### src/rtl/uint16_segment_reader_if.sv
// Display-scan bus plus scan request/result signals of the UInt16 segment reader.
// The reader uses the slave modport; the display/host side uses master.
interface uint16_segment_reader_if;
  logic        start;
  logic        top_left;
  logic        top;
  logic        top_right;
  logic        bottom_right;
  logic        bottom;
  logic        bottom_left;
  logic        middle;
  logic [4:0]  digit_sel;
  logic        busy;
  logic [15:0] value;
  logic        valid;
  logic        error;

  modport master (
    output start, top_left, top, top_right, bottom_right, bottom, bottom_left, middle,
    input  digit_sel, busy, value, valid, error
  );

  modport slave (
    input  start, top_left, top, top_right, bottom_right, bottom, bottom_left, middle,
    output digit_sel, busy, value, valid, error
  );
endinterface

### src/rtl/uint16_segment_reader.sv
// Scans a five-digit multiplexed seven-segment display and rebuilds the UInt16 it shows.
// Define UINT16_READER_CONTINUOUS_EN to repeat scans back-to-back without start.
//
// state    | meaning
// IDLE     | no scan, digit_sel=0, waits for start
// SETTLE   | digit selected, counting SETTLE_CYCLES before sampling
// SAMPLE   | segments decoded and accumulated for the current position
// DONE     | one cycle, valid or error pulse, value updated on success
module uint16_segment_reader #(
  parameter int SETTLE_CYCLES = 2
) (
  input  logic                   clk,
  input  logic                   rst_n,
  uint16_segment_reader_if.slave bus
);

  localparam logic [1:0] S_IDLE   = 2'd0;
  localparam logic [1:0] S_SETTLE = 2'd1;
  localparam logic [1:0] S_SAMPLE = 2'd2;
  localparam logic [1:0] S_DONE   = 2'd3;

  localparam logic [7:0] SETTLE_LOAD = 8'(SETTLE_CYCLES - 1);

  logic [1:0]  state;
  logic [2:0]  pos;
  logic [7:0]  settle_cnt;
  logic [16:0] acc;
  logic        seen_digit;
  logic [15:0] value_q;
  logic        valid_q;
  logic        error_q;

  logic [6:0]  seg;
  logic        is_digit;
  logic [3:0]  digit;
  logic        blank;
  logic [16:0] acc_next;
  logic        sample_fail;

  // seg is a..g: top, top_right, bottom_right, bottom, bottom_left, top_left, middle
  assign seg = {bus.top, bus.top_right, bus.bottom_right, bus.bottom,
                bus.bottom_left, bus.top_left, bus.middle};

  always_comb begin
    is_digit = 1'b1;
    digit    = 4'd0;
    case (seg)
      7'b1111110: digit = 4'd0;
      7'b0110000: digit = 4'd1;
      7'b1101101: digit = 4'd2;
      7'b1111001: digit = 4'd3;
      7'b0110011: digit = 4'd4;
      7'b1011011: digit = 4'd5;
      7'b1011111: digit = 4'd6;
      7'b1110000: digit = 4'd7;
      7'b1111111: digit = 4'd8;
      7'b1111011: digit = 4'd9;
      default:    is_digit = 1'b0;
    endcase
  end

  assign blank    = (seg == 7'd0);
  assign acc_next = acc * 17'd10 + {13'd0, digit};

  // Leading blanks are legal; a blank after a digit, a garbage pattern, overflow,
  // or an entirely blank display all fail the scan.
  assign sample_fail = (!is_digit && (!blank || seen_digit))
                     || (is_digit && (acc_next > 17'd65535))
                     || ((pos == 3'd0) && blank && !seen_digit);

  always_ff @(posedge clk or negedge rst_n) begin
    if (!rst_n) begin
      state      <= S_IDLE;
      pos        <= 3'd0;
      settle_cnt <= 8'd0;
      acc        <= 17'd0;
      seen_digit <= 1'b0;
      value_q    <= 16'd0;
      valid_q    <= 1'b0;
      error_q    <= 1'b0;
    end else begin
      valid_q <= 1'b0;
      error_q <= 1'b0;
      case (state)
        S_IDLE: begin
          if (bus.start) begin
            state      <= S_SETTLE;
            pos        <= 3'd4;
            settle_cnt <= SETTLE_LOAD;
            acc        <= 17'd0;
            seen_digit <= 1'b0;
          end
        end
        S_SETTLE: begin
          if (settle_cnt == 8'd0) state <= S_SAMPLE;
          else                    settle_cnt <= settle_cnt - 8'd1;
        end
        S_SAMPLE: begin
          if (is_digit) begin
            acc        <= acc_next;
            seen_digit <= 1'b1;
          end
          if (sample_fail) begin
            state   <= S_DONE;
            error_q <= 1'b1;
          end else if (pos == 3'd0) begin
            state   <= S_DONE;
            valid_q <= 1'b1;
            value_q <= is_digit ? acc_next[15:0] : acc[15:0];
          end else begin
            pos        <= pos - 3'd1;
            settle_cnt <= SETTLE_LOAD;
            state      <= S_SETTLE;
          end
        end
        S_DONE: begin
`ifdef UINT16_READER_CONTINUOUS_EN
          state      <= S_SETTLE;
          pos        <= 3'd4;
          settle_cnt <= SETTLE_LOAD;
          acc        <= 17'd0;
          seen_digit <= 1'b0;
`else
          state <= S_IDLE;
`endif
        end
        default: state <= S_IDLE;
      endcase
    end
  end

  assign bus.digit_sel = ((state == S_SETTLE) || (state == S_SAMPLE)) ? (5'b00001 << pos) : 5'b00000;
  assign bus.busy      = (state != S_IDLE);
  assign bus.value     = value_q;
  assign bus.valid     = valid_q;
  assign bus.error     = error_q;

endmodule

### src/flat_wrapper.sv
// flat-port wrapper written by rule: the top's interface ports become plain ports
module uint16_segment_reader_flat 
#(
  parameter int SETTLE_CYCLES = 2
)
  (clk, rst_n, bus_start, bus_top_left, bus_top, bus_top_right, bus_bottom_right, bus_bottom, bus_bottom_left, bus_middle, bus_digit_sel, bus_busy, bus_value, bus_valid, bus_error);
  uint16_segment_reader_if bus_i ();
  input  logic clk;
  input  logic rst_n;
  input wire logic [$bits(bus_i.start)-1:0] bus_start;
  input wire logic [$bits(bus_i.top_left)-1:0] bus_top_left;
  input wire logic [$bits(bus_i.top)-1:0] bus_top;
  input wire logic [$bits(bus_i.top_right)-1:0] bus_top_right;
  input wire logic [$bits(bus_i.bottom_right)-1:0] bus_bottom_right;
  input wire logic [$bits(bus_i.bottom)-1:0] bus_bottom;
  input wire logic [$bits(bus_i.bottom_left)-1:0] bus_bottom_left;
  input wire logic [$bits(bus_i.middle)-1:0] bus_middle;
  output wire logic [$bits(bus_i.digit_sel)-1:0] bus_digit_sel;
  output wire logic [$bits(bus_i.busy)-1:0] bus_busy;
  output wire logic [$bits(bus_i.value)-1:0] bus_value;
  output wire logic [$bits(bus_i.valid)-1:0] bus_valid;
  output wire logic [$bits(bus_i.error)-1:0] bus_error;
  assign bus_i.start = bus_start;
  assign bus_i.top_left = bus_top_left;
  assign bus_i.top = bus_top;
  assign bus_i.top_right = bus_top_right;
  assign bus_i.bottom_right = bus_bottom_right;
  assign bus_i.bottom = bus_bottom;
  assign bus_i.bottom_left = bus_bottom_left;
  assign bus_i.middle = bus_middle;
  assign bus_digit_sel = bus_i.digit_sel;
  assign bus_busy = bus_i.busy;
  assign bus_value = bus_i.value;
  assign bus_valid = bus_i.valid;
  assign bus_error = bus_i.error;
  uint16_segment_reader #(.SETTLE_CYCLES(SETTLE_CYCLES)) u_core (.clk(clk), .rst_n(rst_n), .bus(bus_i));
endmodule
### config.mk
export PLATFORM = asap7
export DESIGN_NAME = uint16_segment_reader_flat
export DESIGN_NICKNAME = d
export VERILOG_FILES = /design/src/rtl/uint16_segment_reader_if.sv /design/src/rtl/uint16_segment_reader.sv /design/src/flat_wrapper.sv
export SDC_FILE = /design/constraint.sdc
export NUM_CORES = 1
export LEC_CHECK = 0
export ABC_AREA = 1
export CAP_MARGIN = 20
export CELL_PAD_IN_SITES_DETAIL_PLACEMENT = 1
export CELL_PAD_IN_SITES_GLOBAL_PLACEMENT = 2
export CORE_MARGIN = 2
export CORE_UTILIZATION = 39
export CORNER = TC
export CTS_CLUSTER_SIZE = 20
export DETAILED_ROUTE_END_ITERATION = 10
export DONT_BUFFER_PORTS = 1
export PLACE_DENSITY = 0.77
export SLEW_MARGIN = 30
export SYNTH_ARGS = -nofsm -noshare
export SYNTH_HDL_FRONTEND = slang
export SYNTH_SLANG_ARGS = --single-unit
### constraint.sdc
# times in ps, capacitances in fF
create_clock -name clk -period 500 [get_ports clk]
set_input_delay 25 -clock clk [delete_from_list [all_inputs] [get_ports clk]]
set_output_delay 25 -clock clk [all_outputs]
set_load 1 [all_outputs]
==> results.md, run 1 <==
* Status: complete, no violations
* DR vias/cell at 6.30
* First-pass GRT wire length at 2.09 mm
* Ports at 34
* Port bufs at 0
* # rows at 47
* Worst-path maximum fanout at 24
* Post-synth ARST share at 1.00
* Kind of critical path: register to register
* Reg2reg start: u_core.acc[2]$_DFFE_PN0P_
* Synth area leader: DFFASRHQNx1
* Register area share after synthesis at 0.277
* Flops & latches, synth at 48
* Root Buffer: BUFx4
* Cell count after synthesis at approximately 520
* Slew Limit Fails at 0
* Vias in the first global route at 4238
* Ant diodes at 0
* Dominant synthesized flop cell: DFFASRHQNx1
* Final WS setup at 13.2 ps
* Final Hold Violating Endpoints at 0
* Largest net degree at the start of global routing at 49
* Ys Warns at 1
* Via count at 4441
* Max transition margin at 0.635
* Die Y at 17.0 um
* Synth top area cells: DFFASRHQNx1, NOR2x1, XOR2x2, NAND2x1, OAI21x1
* CTS tree: built
* Routed Wire Length at 1.37 mm
* Commonest cells after routing, fill and taps aside: INVx1, NOR2x1, NAND2x1
* Pre-CTS setup slack at -0.280 ps
* Core area at 164 um2
* Period Utilization, post-route at 0.974
* Yosys cell types at 40
* Remaining DRCs at 0
* Die area at ~290 um2
* Arrival @ worst endpoint at roughly 540 ps
* WL per Instance at ~1.9 um
* Average size of a mapped cell at 0.127 um2
* Worst R2R Setup Slack at roughly 13 ps
* Post-DRT Antenna Nets at 0
* Lkg Pwr at 0.0669 uW
* Iter 0 DRT Violations at 94
* Worst slew pin tran at 117 ps
* Reg2Reg Depth at 16
* Gpl congestion at approximately 0.55
* Pwr Density at between 4000 and 5000 nW/um2
* Tmin final at 487 ps
* GRT Residual Overflow at 0
* CP startpoint kind: register
* Clock Tree Buf Depth at 2
* CP required at 549 ps
* Total power at 366 uW
* RSZ-0062 raised after global routing: true
* Fillcell total at 1094
* Fmax achieved at 2050 MHz
* Layout cell share with drive strength beyond 1 at 0.291
* Starting Density at 0.401
* Multi-input logic area at around 41 um2
* Pre-antenna DRT Iters at 4
* Worst min path class: input port to asynchronous set/reset pin
* Die width at about 17 um
* Synth Cell Area at 65.8 um2
* TritonCTS buffer count at 5
* Max_cap viols at 0
* Later-pin clock latency in the skew report at 62 ps
* Reg2reg end: u_core.bus.value[4]$_DFFE_PN0P_
* Area Overhead vs Synth at 13.8%
* Dpl hpwl at 1.03 mm
* FF+latch area at 18.2 um2
* Final setup fails at 0
* Layout Skew at 5.28 ps
* Crit path capture type: register
* Commonest non-fill, non-tap cell in the layout: INVx1
* Clock Pin Slew Worst Setup and Hold Paths at 32 ps
* H-tree depth at 2
* Top cell type's share of synthesized area at 0.277
* Peak supply drop at 2.10 mV
* Nets at 624
* CTS Sinks at 48
* All-Layer GR Usage at 0.0560
-- what timing repair did --
item	CTS	global route
resized for setup	0	8
pin swaps	1	16
endpoints found under the hold margin	48	13
setup endpoints to repair	8	30
hold buffers	1	3
setup buffers	1	31
-- state kept, by name, summed over array words and instances (netlist names) --
name,cells
u_core.bus.valid,1
u_core.bus.value,16
u_core.pos,3
u_core.bus.error,1
u_core.acc,16
u_core.state,2
u_core.seen_digit,1
u_core.settle_cnt,8
-- synth_stat cells (2+ instances only) --
master and count:
INVx1 77, NOR2x1 73, NAND2x1 52, DFFASRHQNx1 48
OAI21x1 30, XOR2x2 29, AO21x1 25, XNOR2x2 18
AOI21x1 17, AND2x2 16, AND3x1 14, AO21x2 12
NAND3x1 11, OA21x2 11, AO22x1 10, BUFx6f 8
NOR2x2 8, XOR2x1 7, BUFx2 6, OR3x1 6
INVx2 5, OAI22x1 5, FAx1 4, BUFx3 3
OR2x2 3, AOI22x1 2, BUFx12f 2, NAND2x2 2
NAND3x2 2, OA211x2 2
-- layout make-up --
class	instances	share of cell area
Tap cell	94	0.0366
Multi-Input combinational cell	366	0.553
Sequential cell	48	0.243
Clock inverter	3	0.00370
Tie cell	48	0.0281
Timing Repair Buffer	58	0.0771
Inverter	83	0.0510
Clock buffer	5	0.00682
-- metrics by stage --
step                hold WS [ps]  instances   util  TNS (ps)  area [um2]
finish                      8.94        705  0.457         0        74.8
global route                6.86        705  0.457     -36.8        74.8
CTS                         6.04        669  0.433         0        70.9
detailed placement          5.23        659  0.427    -0.280        70.0
global placement            5.37        659  0.427         0        70.0
floorplan                   3.84        565      -     -24.1        67.8
-- power breakdown --
part           internal (uW)  switching, uW
clock network           21.6           44.2
logic                   62.9            122
registers                101           14.7
total                    185            181
-- worst max-delay path, cell delays in order (launching register included) --
cell and delay, ps:
DFFASRHQNx1 81, BUFx3 30, XOR2x2 37, NAND2x1 16, OAI21x1 20, NOR2x2 18, XOR2x2 36, NAND3x1 16
NOR2x1 24, NAND3x2 28, NOR2x2 19, NAND3x2 19, XOR2x1 30, AND3x4 36, INVx8 17, NOR2x1 17
AO21x2 19
-- worst max path at each step --
stage / startpoint / endpoint / slack (ps) / cells after the start
4_1_cts: u_core.acc[5]$_DFFE_PN0P_ / u_core.bus.value[11]$_DFFE_PN0P_ / 1 / 15
3_3_place_gp: u_core.acc[1]$_DFFE_PN0P_ / u_core.bus.value[11]$_DFFE_PN0P_ / 9 / 16
3_5_place_dp: u_core.acc[3]$_DFFE_PN0P_ / u_core.settle_cnt[2]$_DFFE_PN0P_ / -0.3 / 19
6_report: u_core.acc[2]$_DFFE_PN0P_ / u_core.bus.value[4]$_DFFE_PN0P_ / 13 / 16
2_1_floorplan: u_core.acc[1]$_DFFE_PN0P_ / u_core.bus.value[10]$_DFFE_PN0P_ / -3 / 19
5_1_grt: u_core.acc[4]$_DFFE_PN0P_ / u_core.pos[1]$_DFFE_PN0P_ / -7 / 18
-- kinds of logic after synthesis --
group,share of synthesized area
AO/OA/AOI/OAI,0.196
XOR/XNOR,0.133
adder cells (fa/ha/maj),0.0124
buffers and inverters,0.0960
flip-flops,0.277
other,0.000665
AND/OR/NAND/NOR,0.285
-- metal layers --
metal | routed length (um) | GRT usage | vias up
M7 | 0 | 0 | -
M6 | 0 | 0 | 0
M5 | 21 | 0.00906 | 0
M4 | 84 | 0.0181 | 26
M3 | 723 | 0.123 | 149
M2 | 541 | 0.119 | 2522
M1 | - | - | 1744
Power figures use the tool's default switching activity.
==> run 2, diff against run 1 <==
--- a/config.mk
+++ b/config.mk
@@ -8,15 +8,14 @@
 export ABC_AREA = 1
 export CAP_MARGIN = 20
 export CELL_PAD_IN_SITES_DETAIL_PLACEMENT = 1
-export CELL_PAD_IN_SITES_GLOBAL_PLACEMENT = 2
+export CELL_PAD_IN_SITES_GLOBAL_PLACEMENT = 1
 export CORE_MARGIN = 2
-export CORE_UTILIZATION = 39
+export CORE_UTILIZATION = 46
 export CORNER = TC
 export CTS_CLUSTER_SIZE = 20
 export DETAILED_ROUTE_END_ITERATION = 10
 export DONT_BUFFER_PORTS = 1
-export PLACE_DENSITY = 0.77
-export SLEW_MARGIN = 30
+export PLACE_DENSITY = 0.75
 export SYNTH_ARGS = -nofsm -noshare
 export SYNTH_HDL_FRONTEND = slang
 export SYNTH_SLANG_ARGS = --single-unit
==> run 2 against run 1 <==
Net effect:
- via count fell by 1.2%
- final area fell by 2.1%
- worst hold slack got worse by 3.3 ps
- sequential share of layout area rose by 0.53 points
- maximum frequency fell by 1.6%
- register-to-register slack got worse by 8 ps
- die area fell by 12%
- clock-buffer cell count did not move
- non-clock buffer count fell by 15
- utilization rose by 7.4 points
- critical endpoint is now u_core.settle_cnt[6]$_DFFE_PN0P_
==> results.md, run 2 (same netlist as run 1, synthesis figures left out) <==
* M4 Resource Use GR at 0.0212
* RSZ-0062 raised after global routing: true
* Worst R2R Setup Slack at 5 ps
* Ports at 34
* Die Y at 16.0 um
* Die area at 255 um2
* Commonest cells after routing, fill and taps aside: INVx1, NOR2x1, NAND2x1
* Port bufs at 0
* Clock Pin Slew Worst Setup and Hold Paths at 30 ps
* Worst path slowest cell: DFFASRHQNx1
* Worst-path maximum fanout at 6
* Root Buffer: BUFx4
* Pwr Density at 5030 nW/um2
* Grt M2 use at 0.140
* Vias in the first global route at ~4300
* CP startpoint kind: register
* Later-pin clock latency in the skew report at 62 ps
* Status: complete, no violations
* All-Layer GR Usage at 0.0632
* Slowest stage delay, CP at approximately 74 ps
* Net Switching at between 150 and 200 uW
* Slew Limit Fails at 0
* # rows at 43
* Nets at 609
* Layout Skew at 4.55 ps
* TritonCTS buffer count at 5
* Reg2reg end: u_core.settle_cnt[6]$_DFFE_PN0P_
* Routed Wire Length at 1.33 mm
* Lkg Pwr at ~0.064 uW
* Layout cell share with drive strength beyond 1 at 0.275
* Commonest non-fill, non-tap cell in the layout: INVx1
* Critical path, cell by cell: BUFx6f -> BUFx6f -> XOR2x1 -> NAND2x1 -> OAI21x1 -> NOR2x2 -> XOR2x2 -> NAND3x1 -> NOR2x1 -> NAND3x2 -> NOR2x2 -> NAND3x2 -> XOR2x1 -> OAI21x1 -> AOI21x1 -> BUFx6f -> NAND3x1 -> NAND2x1
* Kind of critical path: register to register
* Max_cap viols at 0
* Worst slew pin tran at about 220 ps
* P_int at 187 uW
* CP required at 544 ps
* Sw frac at 0.492
* Period Utilization, post-route at 0.989
* First-pass GRT wire length at 2.08 mm
* Reg2reg start: u_core.acc[3]$_DFFE_PN0P_
* Peak supply drop at 1.73 mV
* Clk network pwr share at 0.175
* H-tree depth at 2
* GRT Max-Usage Layer: M2
* Iter 0 DRT Violations at 65
* Final setup TNS at 0 ps
* Logic pwr share at 0.511
* Gpl congestion at roughly 0.53
* CTS Sinks at 48
* Final Cell Area at 73.2 um2
* Reg2Reg Depth at 18
* Cell mode on critical path: BUFx6f
* Crit path capture type: register
* Via count at approximately 4400
* Fmax achieved at about 2000 MHz
* CTS tree: built
* Ant diodes at 0
* Worst min path class: input port to asynchronous set/reset pin
* Post-DP Area at 69.8 um2
* Largest net degree at the start of global routing at 49
* WL per Instance at 1.95 um
* Final setup fails at 0
* Core area at 138 um2
* GR Util M3 at 0.135
* GRT Residual Overflow at 0
* Post-DRT Antenna Nets at 0
* Final Hold Violating Endpoints at 0
* Dpl hpwl at 1.03 mm
* Reg power frac at 0.314
* Max transition margin at 0.326
* Tmin final at 495 ps
* Pre-antenna DRT Iters at 4
* Remaining DRCs at 0
* Area Overhead vs Synth at 11.4%
* Clock Tree Buf Depth at 2
* Starting Density at 0.477
* Arrival @ worst endpoint at 539 ps
* DR vias/cell at 6.43
* Die width at ~16 um
==> run 2: how the worst max path moves through the flow <==
stage	start	end
global placement	u_core.acc[1]$_DFFE_PN0P_	u_core.bus.value[13]$_DFFE_PN0P_
CTS	u_core.acc[3]$_DFFE_PN0P_	u_core.bus.value[11]$_DFFE_PN0P_
global route	u_core.acc[3]$_DFFE_PN0P_	u_core.settle_cnt[6]$_DFFE_PN0P_
finish	u_core.acc[3]$_DFFE_PN0P_	u_core.settle_cnt[6]$_DFFE_PN0P_
detailed placement	u_core.acc[1]$_DFFE_PN0P_	u_core.bus.value[13]$_DFFE_PN0P_
floorplan	u_core.acc[1]$_DFFE_PN0P_	u_core.bus.value[10]$_DFFE_PN0P_
==> run 2: final cells by class <==
cell class | instances | area (um2)
inverters | 83 | 3.82
repair buffers | 43 | 4.16
flip-flops and latches | 48 | 18.2
multi-input cells | 366 | 41.5
clock inverters | 3 | 0.467
well taps | 86 | 2.51
fillers | 995 | 64.7
tie cells | 48 | 2.10
clock buffers | 5 | 0.510
==> run 2: worst max-delay path, delay by kind of cell, from the launching register on <==
family,cells,cell delay (ps)
buffers and inverters,3,75
flip-flops,1,74
AND/OR/NAND/NOR,9,172
XOR/XNOR,3,95
AO/OA/AOI/OAI,3,56
==> run 2: routing by layer <==
layer | part of all wire | routed length, um
M2 | 0.39 | 517
M3 | 0.51 | 685
M4 | 0.085 | 113
M5 | 0.011 | 15
M6 | 0 | 0
M7 | 0 | 0
==> run 2: power groups by stage <==
stage          logic (uW)  registers [uW]  clock network, uW
2_1_floorplan         159             116                  0
3_5_place_dp          178             119                  0
4_1_cts               181             116               65.2
3_3_place_gp          175             118                  0
5_1_grt               199             117               67.6
6_report              188             116               64.6
==> run 2: metrics by stage <==
| step | utilization | instances | hold slack [ps] | setup WS [ps] | total power (uW) |
|---|---|---|---|---|---|
| floorplan | - | 565 | 3.84 | -3.01 | 275 |
| global placement | 0.506 | 652 | 5.45 | 10.4 | 294 |
| detailed placement | 0.506 | 652 | 5.26 | 1.88 | 297 |
| CTS | 0.515 | 661 | 8.38 | -1.17 | 362 |
| global route | 0.531 | 682 | 10.2 | -13.5 | 384 |
| finish | 0.531 | 682 | 5.63 | 5.33 | 369 |
==> run 2: repair_timing <==
item                                    CTS  global route
hold buffers                              1             0
endpoints found under the setup margin   12            29
gates cloned                              0             1
setup buffers                             0            20
hold endpoints to repair                 48             0
pin swaps                                 1             8
resized for setup                         2             7
